<file path="config.mk">
export PLATFORM = asap7
export DESIGN_NAME = cfs_tx_arb
export DESIGN_NICKNAME = d
export VERILOG_FILES = /design/src/rtl/cfs_algn_pkg.sv /design/src/rtl/cfs_rr_pick.sv /design/src/rtl/cfs_tx_arb.sv
export SDC_FILE = /design/constraint.sdc
export NUM_CORES = 1
export LEC_CHECK = 0
export ABC_CLOCK_PERIOD_IN_PS = 575
export BUFFER_PORTS_ARGS = -buffer_cell BUFx4_ASAP7_75t_R
export CAP_MARGIN = 20
export CORE_ASPECT_RATIO = 0.8
export CORE_MARGIN = 2
export CORE_UTILIZATION = 51
export CORNER = WC
export CTS_CLUSTER_DIAMETER = 30
export DETAILED_ROUTE_END_ITERATION = 7
export PLACE_DENSITY = 0.87
export SYNTH_ARGS = -nofsm -noshare
export SYNTH_HDL_FRONTEND = slang
export SYNTH_SLANG_ARGS = --single-unit
</file>
<file path="constraint.sdc">
# times in ps, capacitances in fF
create_clock -name clk -period 575 [get_ports clk]
set_clock_uncertainty 5 [all_clocks]
set_input_delay 57.5 -clock clk [delete_from_list [all_inputs] [get_ports clk]]
set_output_delay 57.5 -clock clk [all_outputs]
set_load 0.5 [all_outputs]
</file>
<file path="src/rtl/cfs_algn_pkg.sv">
// Field packing shared by the aligner FIFOs, TX arbiter and TX path.
// A FIFO word is {size, offset, data} with data in the LSBs.
package cfs_algn_pkg;

  function automatic int unsigned algn_offset_width(input int unsigned dw);
    return (dw <= 8) ? 1 : $clog2(dw / 8);
  endfunction

  function automatic int unsigned algn_size_width(input int unsigned dw);
    return $clog2(dw / 8) + 1;
  endfunction

  function automatic int unsigned fifo_data_width(input int unsigned dw);
    return dw + algn_offset_width(dw) + algn_size_width(dw);
  endfunction

  function automatic int unsigned data_lsb(input int unsigned dw);
    return 0;
  endfunction

  function automatic int unsigned data_msb(input int unsigned dw);
    return dw - 1;
  endfunction

  function automatic int unsigned offset_lsb(input int unsigned dw);
    return dw;
  endfunction

  function automatic int unsigned offset_msb(input int unsigned dw);
    return dw + algn_offset_width(dw) - 1;
  endfunction

  function automatic int unsigned size_lsb(input int unsigned dw);
    return dw + algn_offset_width(dw);
  endfunction

  function automatic int unsigned size_msb(input int unsigned dw);
    return fifo_data_width(dw) - 1;
  endfunction

endpackage

</file>
<file path="src/rtl/cfs_rr_pick.sv">
// Combinational round-robin picker: first set bit of req at or after start,
// wrapping modulo N.
module cfs_rr_pick #(
  parameter int unsigned N = 2,
  localparam int unsigned IDX_W = (N > 1) ? $clog2(N) : 1
) (
  input  logic [N-1:0]     req,
  input  logic [IDX_W-1:0] start,
  output logic [IDX_W-1:0] grant,
  output logic             any
);

  localparam int unsigned SUM_W = IDX_W + 1;

  logic [2*N-1:0] req2;
  logic [N-1:0]   rot;
  logic [SUM_W-1:0] sum;

  always_comb begin
    grant = '0;
    any   = 1'b0;
    sum   = '0;
    req2  = {req, req};
    rot   = N'(req2 >> start);
    for (int unsigned k = 0; k < N; k++) begin
      if (!any && rot[k]) begin
        sum = SUM_W'(start) + SUM_W'(k);
        if (sum >= SUM_W'(N)) sum = sum - SUM_W'(N);
        grant = IDX_W'(sum);
        any   = 1'b1;
      end
    end
  end

endmodule

</file>
<file path="src/rtl/cfs_tx_arb.sv">
// Round-robin TX arbiter with bounded burst lock feeding a single registered
// MD TX output stage.
module cfs_tx_arb
  import cfs_algn_pkg::*;
#(
  parameter int unsigned ALGN_DATA_WIDTH = 32,
  parameter int unsigned NUM_SRC         = 2,
  parameter int unsigned MAX_BURST       = 4,
  localparam int unsigned ALGN_OFFSET_WIDTH = algn_offset_width(ALGN_DATA_WIDTH),
  localparam int unsigned ALGN_SIZE_WIDTH   = algn_size_width(ALGN_DATA_WIDTH),
  localparam int unsigned FIFO_DATA_WIDTH   = fifo_data_width(ALGN_DATA_WIDTH),
  localparam int unsigned SRC_W             = $clog2(NUM_SRC),
  localparam int unsigned BCNT_W            = $clog2(MAX_BURST + 1)
) (
  input  logic                               clk,
  input  logic                               reset_n,
  input  logic [NUM_SRC-1:0]                 src_en,
  input  logic [NUM_SRC-1:0]                 pop_valid,
  input  logic [NUM_SRC*FIFO_DATA_WIDTH-1:0] pop_data,
  output logic [NUM_SRC-1:0]                 pop_ready,
  output logic                               md_tx_valid,
  output logic [ALGN_DATA_WIDTH-1:0]         md_tx_data,
  output logic [ALGN_OFFSET_WIDTH-1:0]       md_tx_offset,
  output logic [ALGN_SIZE_WIDTH-1:0]         md_tx_size,
  input  logic                               md_tx_ready,
  output logic [SRC_W-1:0]                   md_tx_src
);

  localparam int unsigned D_MSB = data_msb(ALGN_DATA_WIDTH);
  localparam int unsigned D_LSB = data_lsb(ALGN_DATA_WIDTH);
  localparam int unsigned O_MSB = offset_msb(ALGN_DATA_WIDTH);
  localparam int unsigned O_LSB = offset_lsb(ALGN_DATA_WIDTH);
  localparam int unsigned S_MSB = size_msb(ALGN_DATA_WIDTH);
  localparam int unsigned S_LSB = size_lsb(ALGN_DATA_WIDTH);

  logic                         valid_q, valid_d;
  logic [ALGN_DATA_WIDTH-1:0]   data_q, data_d;
  logic [ALGN_OFFSET_WIDTH-1:0] offset_q, offset_d;
  logic [ALGN_SIZE_WIDTH-1:0]   size_q, size_d;
  logic [SRC_W-1:0]             src_q, src_d;
  logic [SRC_W-1:0]             last_q, last_d;
  logic [BCNT_W-1:0]            burst_cnt_q, burst_cnt_d;

  logic [FIFO_DATA_WIDTH-1:0] words [NUM_SRC];
  logic [FIFO_DATA_WIDTH-1:0] sel_word_c;
  logic [NUM_SRC-1:0]         req_c;
  logic [SRC_W-1:0]           start_c, pick_c, win_c;
  logic                       any_c, load_en_c, lock_c, xfer_c;

  always_comb begin
    for (int unsigned i = 0; i < NUM_SRC; i++) begin
      words[i] = pop_data[i*FIFO_DATA_WIDTH +: FIFO_DATA_WIDTH];
    end
  end

  // Search always begins one past the last winner; the lock overrides it.
  assign start_c = (last_q == SRC_W'(NUM_SRC - 1)) ? '0 : last_q + SRC_W'(1);

  cfs_rr_pick #(
    .N (NUM_SRC)
  ) u_pick (
    .req   (req_c),
    .start (start_c),
    .grant (pick_c),
    .any   (any_c)
  );

  always_comb begin
    req_c       = pop_valid & src_en;
    load_en_c   = !valid_q || md_tx_ready;
    lock_c      = req_c[last_q] && (burst_cnt_q != '0) &&
                  (burst_cnt_q < BCNT_W'(MAX_BURST));
    win_c       = lock_c ? last_q : pick_c;
    xfer_c      = load_en_c && any_c;
    sel_word_c  = words[win_c];
    pop_ready   = '0;
    valid_d     = valid_q;
    data_d      = data_q;
    offset_d    = offset_q;
    size_d      = size_q;
    src_d       = src_q;
    last_d      = last_q;
    burst_cnt_d = burst_cnt_q;
    if (xfer_c) begin
      pop_ready[win_c] = 1'b1;
      valid_d     = 1'b1;
      data_d      = sel_word_c[D_MSB:D_LSB];
      offset_d    = sel_word_c[O_MSB:O_LSB];
      size_d      = sel_word_c[S_MSB:S_LSB];
      src_d       = win_c;
      last_d      = win_c;
      // Continuing the lock extends the burst; any other grant starts a new one.
      burst_cnt_d = lock_c ? burst_cnt_q + BCNT_W'(1) : BCNT_W'(1);
    end else if (load_en_c) begin
      valid_d     = 1'b0;
      burst_cnt_d = '0;
    end
  end

  always_ff @(posedge clk or negedge reset_n) begin
    if (!reset_n) begin
      valid_q     <= 1'b0;
      data_q      <= '0;
      offset_q    <= '0;
      size_q      <= '0;
      src_q       <= '0;
      last_q      <= SRC_W'(NUM_SRC - 1);
      burst_cnt_q <= '0;
    end else begin
      valid_q     <= valid_d;
      data_q      <= data_d;
      offset_q    <= offset_d;
      size_q      <= size_d;
      src_q       <= src_d;
      last_q      <= last_d;
      burst_cnt_q <= burst_cnt_d;
    end
  end

  assign md_tx_valid  = valid_q;
  assign md_tx_data   = data_q;
  assign md_tx_offset = offset_q;
  assign md_tx_size   = size_q;
  assign md_tx_src    = src_q;

endmodule
</file>
After elaboration in Yosys (flattened, before gate mapping)
Index checks and enable logic that the tools add are counted.

storage, ports and cells
  bits in registers = 43
  bits of input ports = 81
  output and inout bits = 41
  logic and storage cells = 53

operators by class
  $add $sub $neg = 5
  magnitude comparators = 7
  shift-type cells = 1
  multiplexer cells = 21
  bitwise logic cells = 2
  reduce and logical (&&, ||, !) cells = 10

operators with widths
  cell                                                                   count
  37-bit two-way mux                                                     3
  1-bit two-way mux                                                      13
  3-bit two-way mux                                                      3
  1-bit logical AND                                                      5
  2-bit >= comparator, second input constant                             2
  1-bit by 2-bit < comparator with 1-bit output, second input constant   2
  4-bit by 1-bit >> shifter with 2-bit output                            1
  3-bit by 1-bit adder with 3-bit output, second input constant          1
  3-bit < comparator, second input constant                              1
  3-bit nonzero test                                                     1
  1-bit by 1-bit adder with 2-bit output, second input constant          1
  2-bit bitwise AND                                                      1
  1-bit by 2-bit >= comparator with 1-bit output, second input constant  1
  1-bit zero test                                                        2
  2-bit two-way mux                                                      1
  1-bit inverter with 2-bit output                                       1
  2-bit nonzero test                                                     1
  1-bit subtractor, second input constant                                2
  1-bit adder, second input constant                                     1
  1-bit demux with 1-bit select                                          1
  1-bit >= comparator, second input constant                             1
  1-bit logical OR                                                       1

Longest topological paths before layout
Gate-level depths: netlist (run 1).

  word-level depth = 13
  mapped depth = 6
  gate-level depth less buffers = 4

Modules after synthesis
Synthesis (run 1) repeated with hierarchy kept, for this count alone.

second synthesis, totals
  cells, all modules = 169
  area, all modules = 29.889 um^2

by module, submodules not included
  module       times used  cells each  area an instance (um^2)  sequential area each (um^2)
  cfs_tx_arb   1           166         29.627                   16.300
  cfs_rr_pick  1           3           0.262                    0.000

Least setup slack after synthesis (run 1)
Ideal clock, no wire load.

  path type = reg-to-reg
  from = register burst_cnt_q[1]
  to = register data_q[23] (netlist: md_tx_data[23])
  library setup time = 13.0 ps
  arrival time = 361.3 ps
  required time = 557.0 ps
  path slack = 195.8 ps
  stages on the path, launching flop included = 7
  buffers on the path = 2
  period minus slack after synthesis = 379.2 ps
  cell sequence = DFFASRHQNx1 > AND2x4 > OR4x1 > AND4x2 > BUFx6f > BUFx6f > AO221x1

on the way
  word-level cells in the longest chain between the ends = 8
  elaborated cells on any way between the ends = 9
  classes of those cells = order compare (1); mux (4); bitwise (1); reduce/logical (3)

ends and longest elaborated chain
  item                                                        RTL line           RTL
  start, declared                                             cfs_tx_arb.sv:42   logic [BCNT_W-1:0] burst_cnt_q, burst_cnt_d;
  start signal, assigned                                      cfs_tx_arb.sv:116  burst_cnt_q <= burst_cnt_d;
  branches (longest 2 deep; another with 3-bit < comparator)  n/a
  1-bit logical AND *                                         cfs_tx_arb.sv:71   lock_c = req_c[last_q] && (burst_cnt_q != '0) &&
  1-bit two-way mux *                                         cfs_tx_arb.sv:73   win_c = lock_c ? last_q : pick_c;
  1-bit inverter with 2-bit output (not written as such) *    cfs_tx_arb.sv:75   sel_word_c = words[win_c];
  37-bit two-way mux (not written as such) * (3 in series)    cfs_tx_arb.sv:75
  end signal, assigned                                        cfs_tx_arb.sv:111  data_q <= data_d;
  end, declared                                               cfs_tx_arb.sv:37   logic [ALGN_DATA_WIDTH-1:0] data_q, data_d;

Mark *: on every way between the ends. The select of a mux whose other input is x is not followed.
A chain may end at the register's enable or synchronous reset.

Worst setup path after layout (run 1)
  from = register burst_cnt_q[1]
  to = output pop_ready[1]

on the way
  word-level cells in the longest chain between the ends = 9
  elaborated cells on any way between the ends = 11
  classes of those cells = order compare (3); mux (4); reduce/logical (4)

ends and longest elaborated chain
  item                                                                                                        RTL line          RTL
  branches (longest 2 deep; another with 3-bit < comparator)                                                  n/a
  1-bit logical AND *                                                                                         cfs_tx_arb.sv:71
  1-bit two-way mux *                                                                                         cfs_tx_arb.sv:73
  1-bit by 2-bit < comparator with 1-bit output (not written as such) or 1-bit >= comparator (tied branches)  cfs_tx_arb.sv:85  pop_ready[win_c] = 1'b1;
  1-bit logical AND (not written as such)                                                                     cfs_tx_arb.sv:85
  1-bit two-way mux (not written as such)                                                                     cfs_tx_arb.sv:85
  1-bit demux with 1-bit select *                                                                             cfs_tx_arb.sv:85
  2-bit two-way mux *                                                                                         cfs_tx_arb.sv:84  if (xfer_c) begin
  end, declared                                                                                               cfs_tx_arb.sv:20  output logic [NUM_SRC-1:0] pop_ready,

Mark *: on every way between the ends.

==> flow_metrics.tcl, run 1 <==
set metrics [dict create \
    max_freq_mhz 1884 \
    dieArea_um2 140.5 \
    slew_viol_final 0 \
    placed_area_um2 45.96 \
    grt_use_total_pct 7.917 \
    irDropWorstVdd_uv 1469 \
    min_to "md_tx_data[2]" \
    initial_utilization_pct 53.37 \
    cts.sinks 43 \
    grt_pass1_vias 2547 \
    worstPathRequired_ps 513 \
    die_w_um 12.76 \
    tns_ps 0 \
    cts_root_buffer "BUFx2" \
    rsz0062_at_grt "false" \
    maxCapViolations 0 \
    syn-instance-count 202 \
    synth_warnings 1 \
    worstHoldStart "pop_data[39]" \
    worstReg2RegEnd "md_tx_data[20]" \
    syn_to_final_growth_pct 49.81 \
    wl_m3_um 355 \
    antenna_left 0 \
    drcViolationCount 0 \
    cts_tree "built" \
    status "complete, no violations" \
    m4_length_um 194 \
    clockBufferDepth 2 \
    ys_ff_latch 43 \
    highest_layer "M5" \
    slowest_stage "DFFASRHQNx1" \
    portBuffers 121 \
    ys_seq_area_share_pct 52.05 \
    syn_area_um2 31.32 \
    rrSetupSlack_ps 128 \
    hold_viol 0 \
    cts_setup_buffers 0 \
    power_density_nw_per_um2 4496 \
    drive_above_1_share_pct 38.80 \
    stdcell_area_um2 46.92 \
    cp.arrival_ps 468 \
    whs_path_depth 2 \
    worst_r2r_startpoint "burst_cnt_q[1]" \
    cts_inserted_buffers 5 \
    synthTopCellsByArea "DFFASRHQNx1 (52%), AO221x1 (17%), NOR2x1 (11%), INVx1 (6.0%), BUFx2 (1.2%)" \
    wirelength_um 930 \
    hold_class "in2reg" \
    cpPeakStageDelay_ps 137 \
    worstSetupPathType "reg2out" \
    diodes 0 \
    synth_cell_types 28 \
    core_um2 58.68 \
    synth_top_area_share_pct 52.05 \
    synth_area_leader_cell "DFFASRHQNx1" \
    vias 2761 \
    gp_congestion 0.5615 \
    htreeDepth 2 \
    dpl.hpwl_um 725.2 \
    die_h_um 11.01 \
    rows 25 \
    fin_nets 446 \
    grt_pass1_wl_um 1393 \
    gr-total-overflow 0 \
    tightest_slew_ps 174.0 \
    p_leak_nw 457.1 \
    relSlewSlack_pct 45.64 \
    routedWlPerCell_um 2.236 \
    clock_latency_ps 80 \
    cts.clk_slew.worst_paths_ps 61 \
    post-route-min-period_ps 530.8 \
    worstSetupEndpointType "output pin" \
    viasPerCell 6.637 \
    drtIter0Drc 162 \
    grt_max_degree 44 \
    io_pins 122 \
    r2r_cells 5 \
    drt-m2-wl_um 291 \
    dp.cells 406 \
    syn_avg_cell_area_um2 0.1550 \
    setup_violations 0 \
    drt_pass1_iterations 5 \
    fin_crit_sh_pct 92.31 \
    cp-start-kind "flip-flop" \
    final_cells 416 \
    cts_resized 0 \
    path_cells "NAND2x1, AO211x2, AND4x1, BUFx2, BUFx4" \
    crit_fanout 16 \
]
==> per-layer routing <==
metal  track usage [%]  up-vias
M1                   -      976
M5               4.728        0
M7                   0        -
M3               12.57      295
M6                   0        0
M2               16.06     1423
M4               6.347       67
==> kinds of logic (layout without fill, tap and decap cells) <==
group | Yosys count | count (layout) | synth area share (%)
compound gates | 47 | 47 | 21.32
buf+inv | 55 | 176 | 10.15
flops | 43 | 43 | 52.05
other cells | 1 | 43 | 0.1397
simple gates | 56 | 57 | 16.34
==> sequential cells by signal, indices dropped and copies added (netlist names) <==
register,cells
md_tx_valid,1
burst_cnt_q,3
md_tx_offset,2
md_tx_data,32
md_tx_size,3
last_q,1
md_tx_src,1
==> placed cells by master (no fill, tap or decap) <==
master       instances
AND2x2               2
AND2x4               1
AND3x1               1
AND4x1               2
AND4x2               1
AO211x2              1
AO21x1               3
AO221x1             37
AOI22x1              1
BUFx2                9
BUFx4              121
BUFx6f               1
BUFx8                2
DFFASRHQNx1         43
INVx1               43
NAND2x1              4
NAND3x1              1
NOR2x1              39
OA21x2               2
OA222x2              1
OAI21x1              1
OAI22x1              1
OR2x2                1
OR3x1                3
OR4x1                1
OR5x1                1
TIEHIx1             43
==> cell usage after synthesis, drive strengths merged <==
library cell / n
INV: 43
AO21: 3
NAND3: 1
OAI21: 1
OR5: 1
OR4: 1
AOI22: 1
TIEHI: 1
AND3: 1
OR3: 3
AO221: 37
OA21: 2
OAI22: 1
AO211: 1
NOR2: 39
AND2: 3
OA222: 1
DFFASRHQN: 43
BUF: 12
NAND2: 4
AND4: 2
OR2: 1
==> final cells by class <==
| cell class | instances | area, µm² |
|---|---|---|
| Multi-Input combinational cell | 104 | 11.90 |
| Inverter | 43 | 1.881 |
| Tap cell | 50 | 1.458 |
| Sequential cell | 43 | 16.30 |
| Fill cell | 296 | 11.77 |
| Tie cell | 43 | 1.881 |
| Timing Repair Buffer | 125 | 12.71 |
| Clock buffer | 8 | 0.7873 |
==> stage by stage <==
stage	power, mW	util [%]	hold slack, ps	worst slack, ps
2_1_floorplan	0.1313	-	9.658	195.8
3_3_place_gp	0.1723	78.31	94.39	117.4
3_5_place_dp	0.1734	78.31	94.93	116.4
4_1_cts	0.2116	79.78	5.684	14.08
5_1_grt	0.2198	79.95	0.2280	26.14
6_report	0.2109	79.95	6.278	44.20
==> worst max-delay path, delay by kind of cell (launching register included) <==
| family | cells | cell delay [ps] |
|---|---|---|
| AOI/OAI and AO/OA | 1 | 44 |
| DFF | 1 | 137 |
| buffers and inverters | 2 | 118 |
| and+or+nand+nor | 2 | 88 |
==> worst max-delay path by stage <==
| stage | slack [ps] | from | to | cells past startpoint |
|---|---|---|---|---|
| floorplan | 196 | burst_cnt_q[1] | md_tx_data[23] | 6 |
| global placement | 117 | burst_cnt_q[1] | pop_ready[0] | 4 |
| detailed placement | 116 | burst_cnt_q[2] | pop_ready[0] | 4 |
| CTS | 14 | burst_cnt_q[2] | pop_ready[0] | 4 |
| global route | 26 | burst_cnt_q[1] | pop_ready[1] | 5 |
| finish | 44 | burst_cnt_q[1] | pop_ready[1] | 5 |
==> where the power goes <==
group / internal [mW] / switching [mW]
logic: 0.0513 / 0.0291
registers: 0.0783 / 0.0128
clock network: 0.0174 / 0.0216
==> timing repair <==
action                                 in CTS  in global routing
setup endpoints to repair                   0                  1
hold buffers                                1                  0
endpoints found under the hold margin      42                  0
No activity file was read; power rests on OpenSTA's default activity.
==> run 2, diff against run 1 <==
--- a/config.mk
+++ b/config.mk
@@ -6,15 +6,15 @@
 export NUM_CORES = 1
 export LEC_CHECK = 0
 export ABC_CLOCK_PERIOD_IN_PS = 575
-export BUFFER_PORTS_ARGS = -buffer_cell BUFx4_ASAP7_75t_R
 export CAP_MARGIN = 20
 export CORE_ASPECT_RATIO = 0.8
 export CORE_MARGIN = 2
-export CORE_UTILIZATION = 51
+export CORE_UTILIZATION = 60
 export CORNER = WC
 export CTS_CLUSTER_DIAMETER = 30
 export DETAILED_ROUTE_END_ITERATION = 7
-export PLACE_DENSITY = 0.87
+export DONT_BUFFER_PORTS = 1
+export PLACE_DENSITY = 0.78
 export SYNTH_ARGS = -nofsm -noshare
 export SYNTH_HDL_FRONTEND = slang
 export SYNTH_SLANG_ARGS = --single-unit
==> run 2 against run 1 <==
  * Combinational power fell by 15%
  * Final cell count fell by 1.9%
  * Hold slack gained 7.0 ps
  * First-iteration DRC count fell by 1.2%
  * Critical endpoint is now md_tx_data[9]
  * Highest routed layer unchanged
==> flow_metrics.tcl, run 2 (synthesized netlist as in run 1, its figures left out) <==
set metrics [dict create \
    gp_congestion 0.5528 \
    stdcell_area_um2 43.05 \
    worst_r2r_startpoint "burst_cnt_q[1]" \
    hold_viol 0 \
    grt_max_degree 43 \
    clockBufferDepth 2 \
    tns_ps 0 \
    grt_use_total_pct 8.552 \
    maxCapViolations 0 \
    cts_hold_buf 97 \
    cp-start-kind "flip-flop" \
    dieArea_um2 126.4 \
    fin_crit_sh_pct 86.53 \
    diodes 0 \
    r2r_cells 6 \
    drcViolationCount 0 \
    routedWlPerCell_um 2.397 \
    min_to "md_tx_valid" \
    power_mw 0.1965 \
    p_leak_nw 361.5 \
    status "complete, no violations" \
    cts_inserted_buffers 5 \
    post-route-min-period_ps 497.6 \
    tightest_slew_ps 178.6 \
    cts.sinks 43 \
    drt-m2-wl_um 259 \
    gr-total-overflow 0 \
    rsz0062_at_grt "false" \
    placed_area_um2 33.50 \
    setup_violations 0 \
    whs_path_depth 2 \
    cts_tree "built" \
    max_freq_mhz 2010 \
    final_core_util_pct 86.75 \
    drive_above_1_share_pct 38.40 \
    hold_class "in2reg" \
    worstSetupPathType "reg2reg" \
    slew_viol_final 0 \
    drtIter0Drc 160 \
    cp.arrival_ps 547 \
    wl_m3_um 441 \
    crit_fanout 33 \
    vias 2732 \
    die_h_um 10.46 \
    largest_register_ffs 32 \
    core_um2 49.63 \
    grt_pass1_wl_um 1379 \
    rows 23 \
    htreeDepth 2 \
    die_w_um 12.08 \
    grt_pass1_vias 2585 \
    irDropWorstVdd_uv 2657 \
    clock_latency_ps 81 \
    worstPathRequired_ps 624 \
    cts_root_buffer "BUFx2" \
    antenna_left 0 \
    final_cell_mix "BUFx2 (124), INVx1 (43), DFFASRHQNx1 (43), TIEHIx1 (43), NOR2x1 (39)" \
    initial_utilization_pct 63.10 \
    power_density_nw_per_um2 4564 \
    fin_nets 442 \
    syn_to_final_growth_pct 37.48 \
    wirelength_um 978 \
    dpl.hpwl_um 610.3 \
    rrSetupSlack_ps 77 \
    m4_length_um 172 \
    worstReg2RegEnd "md_tx_data[9]" \
    portBuffers 0 \
    final_common_cell "BUFx2" \
    relSlewSlack_pct 44.20 \
    worstHoldStart "src_en[0]" \
    viasPerCell 6.696 \
    drt_pass1_iterations 4 \
    cts.clk_slew.worst_paths_ps 59 \
    io_pins 122 \
    worstSetupEndpointType "flip-flop" \
    cts_setup_buffers 0 \
]
-- run 2: final cells by class --
cell class,instances,area (µm²)
Clock buffer,7,0.6415
Clock inverter,1,0.08748
Fill cell,207,6.576
Inverter,43,1.881
Multi-Input combinational cell,103,11.80
Sequential cell,43,16.30
Tap cell,46,1.341
Tie cell,43,1.881
Timing Repair Buffer,122,9.127
-- run 2: critical path, stage by stage, from the launching register on --
cell and delay [ps]:
DFFASRHQNx1 137, NAND2x1 33, AO211x2 42, AND4x1 78, BUFx5 77, AO221x1 57, BUFx2 31
-- run 2: worst max-delay path by stage --
stage / from / to / slack, ps
2_1_floorplan: burst_cnt_q[1] / md_tx_data[23] / 196
4_1_cts: burst_cnt_q[1] / md_tx_data[20] / 86
3_3_place_gp: burst_cnt_q[2] / md_tx_data[5] / 123
3_5_place_dp: burst_cnt_q[1] / md_tx_size[2] / 120
6_report: burst_cnt_q[1] / md_tx_data[9] / 77
5_1_grt: burst_cnt_q[2] / md_tx_data[20] / 61
-- run 2: where the power goes --
part           switching (mW)  internal, mW  leakage [nW]
registers              0.0132        0.0783          99.5
logic                  0.0301        0.0379           251
clock network          0.0219        0.0147          11.3
-- run 2: metrics by stage --
| step | std cells | hold WS (ps) | setup slack (ps) |
|---|---|---|---|
| floorplan | 244 | 9.658 | 195.8 |
| global placement | 281 | 18.31 | 123.3 |
| detailed placement | 281 | 16.17 | 119.7 |
| CTS | 386 | 0.04184 | 85.97 |
| global route | 408 | 7.800 | 60.50 |
| finish | 408 | 13.27 | 77.44 |
-- run 2: layer usage --
| metal | vias up | global-route usage, % | share of wire [%] |
|---|---|---|---|
| M5 | 0 | 5.078 | 11 |
| M6 | 0 | 0 | 0 |
| M1 | 965 | - | - |
| M7 | - | 0 | 0 |
| M2 | 1344 | 15.48 | 26 |
| M4 | 82 | 5.476 | 18 |
| M3 | 341 | 16.30 | 45 |
==> run 3, diff against run 2 <==
--- a/config.mk
+++ b/config.mk
@@ -5,7 +5,7 @@
 export SDC_FILE = /design/constraint.sdc
 export NUM_CORES = 1
 export LEC_CHECK = 0
-export ABC_CLOCK_PERIOD_IN_PS = 575
+export ABC_CLOCK_PERIOD_IN_PS = 630
 export CAP_MARGIN = 20
 export CORE_ASPECT_RATIO = 0.8
 export CORE_MARGIN = 2
@@ -15,6 +15,7 @@
 export DETAILED_ROUTE_END_ITERATION = 7
 export DONT_BUFFER_PORTS = 1
 export PLACE_DENSITY = 0.78
+export SLEW_MARGIN = 30
 export SYNTH_ARGS = -nofsm -noshare
 export SYNTH_HDL_FRONTEND = slang
 export SYNTH_SLANG_ARGS = --single-unit
==> constraint.sdc (replaced) <==
# times in ps, capacitances in fF
create_clock -name clk -period 630 [get_ports clk]
set_clock_uncertainty 5 [all_clocks]
set_input_delay 63 -clock clk [delete_from_list [all_inputs] [get_ports clk]]
set_output_delay 63 -clock clk [all_outputs]
set_load 0.5 [all_outputs]
==> run 3 against run 2 <==
  * Flip-flop and latch count unchanged
  * Count of clock-buffer cells in the layout did not move
  * Largest power group unchanged
  * First-iteration DRC count shrank 39%
==> flow_metrics.tcl, run 3 (synthesized netlist as in run 1, its figures left out) <==
set metrics [dict create \
    cp.arrival_ps 575 \
    cp.depth 6 \
    post-route-min-period_ps 527.0 \
    grt_pass1_vias 2454 \
    p_leak_nw 326.9 \
    htreeDepth 2 \
    largest_register_ffs 32 \
    placed_area_um2 33.49 \
    grt_use_total_pct 8.333 \
    drive_above_1_share_pct 30.96 \
    core_um2 49.63 \
    drtIter0Drc 98 \
    worstSetupEndpointType "flip-flop" \
    max_freq_mhz 1898 \
    slowest_stage "DFFASRHQNx1" \
    relSlewSlack_pct 42.95 \
    final_cells 369 \
    io_pins 122 \
    power_density_nw_per_um2 4416 \
    grt_max_degree 39 \
    status "complete, no violations" \
    drcViolationCount 0 \
    antenna_left 0 \
    fin_crit_sh_pct 83.65 \
    viasPerCell 6.970 \
    cts.clk_slew.worst_paths_ps 61 \
    worstSetupPathType "reg2reg" \
    cts_tree "built" \
    final_common_cell "BUFx2" \
    rows 23 \
    slew_viol_final 0 \
    critPathTopFamily "simple AND/OR/NAND/NOR gates" \
    startpoint "burst_cnt_q[1]" \
    rsz0062_at_grt "false" \
    clockBufferDepth 2 \
    wirelength_um 907 \
    initial_utilization_pct 63.10 \
    grt_pass1_wl_um 1337 \
    final_cell_mix "BUFx2 (84), INVx1 (43), DFFASRHQNx1 (43), TIEHIx1 (43), NOR2x1 (39)" \
    diodes 0 \
    dpl.hpwl_um 620.9 \
    endpoint "md_tx_data[22]" \
    maxCapViolations 0 \
    cpPeakStageDelay_ps 137 \
    worstPathRequired_ps 678 \
    cts_root_buffer "BUFx2" \
    cp-start-kind "flip-flop" \
    cts.sinks 43 \
    hold_viol 0 \
    worstReg2RegEnd "md_tx_data[22]" \
    tightest_slew_ps 182.6 \
    setup_violations 0 \
    gp_congestion 0.5610 \
    die_w_um 12.08 \
    drt_pass1_iterations 4 \
    cts_hold_buf 80 \
    cts_setup_buffers 0 \
    gr-total-overflow 0 \
    portBuffers 0 \
    clock_latency_ps 81 \
    die_h_um 10.46 \
    path_buf_inv 2 \
    fin_nets 403 \
    crit_fanout 26 \
    r2r_cells 6 \
    rrSetupSlack_ps 103 \
    worst_r2r_startpoint "burst_cnt_q[1]" \
    path_cells "NAND2x1, AO211x2, AND4x1, BUFx6f, AO221x1, BUFx2" \
    dieArea_um2 126.4 \
    dp.cells 280 \
    routedWlPerCell_um 2.458 \
    hold_class "in2reg" \
    tns_ps 0 \
    irDropWorstVdd_uv 2241 \
    syn_to_final_growth_pct 28.68 \
    cts_inserted_buffers 5 \
    vias 2572 \
    stdcell_area_um2 40.30 \
]
==> run 3: changes by cell type in the layout (fill, tap and decap cells not counted), sizes merged <==
| cell | delta |
|---|---|
| BUF | -39 |
==> run 3: metal layers <==
metal / GRT usage [%] / vias to the layer above / routed length, µm
M1: - / 887 / -
M2: 15.78 / 1305 / 269
M3: 15.51 / 304 / 382
M4: 4.858 / 76 / 151
M5: 5.142 / 0 / 104
M6: 0 / 0 / 0
M7: 0 / - / 0
==> run 3: report_power, final <==
group          switching (mW)  internal [mW]  leakage [nW]
Combinational          0.0262         0.0321           214
Sequential             0.0118         0.0715          99.5
Clock                  0.0197         0.0163          13.3
Total                  0.0577          0.120           327
==> run 3: worst min path at each step <==
| stage | from | end | slack (ps) | cells past startpoint |
|---|---|---|---|---|
| floorplan | reset_n | last_q | 15 | 0 |
| global placement | reset_n | last_q | 21 | 0 |
| detailed placement | reset_n | last_q | 23 | 0 |
| CTS | pop_data[30] | md_tx_data[30] | 3 | 2 |
| global route | pop_data[2] | md_tx_data[2] | 0.02 | 2 |
| finish | pop_data[34] | md_tx_size[0] | 5 | 2 |
==> run 3: metrics by stage <==
stage	power [mW]	hold WS (ps)	setup WS, ps	utilization [%]
6_report	0.1780	5.053	103.0	81.20
3_5_place_dp	0.1248	22.54	152.9	67.48
3_3_place_gp	0.1241	21.27	160.8	67.48
2_1_floorplan	0.1198	15.16	248.1	-
5_1_grt	0.1836	0.01948	89.34	81.20
4_1_cts	0.1769	2.919	119.2	81.02
==> run 3: final cells by class <==
class	count	area, µm²
clock buffers	7	0.7436
flip-flops and latches	43	16.30
tie cells	43	1.881
fillers	211	9.331
repair buffers	83	6.284
inverters	43	1.881
well taps	46	1.341
clock inverters	1	0.07290
multi-input cells	103	11.80
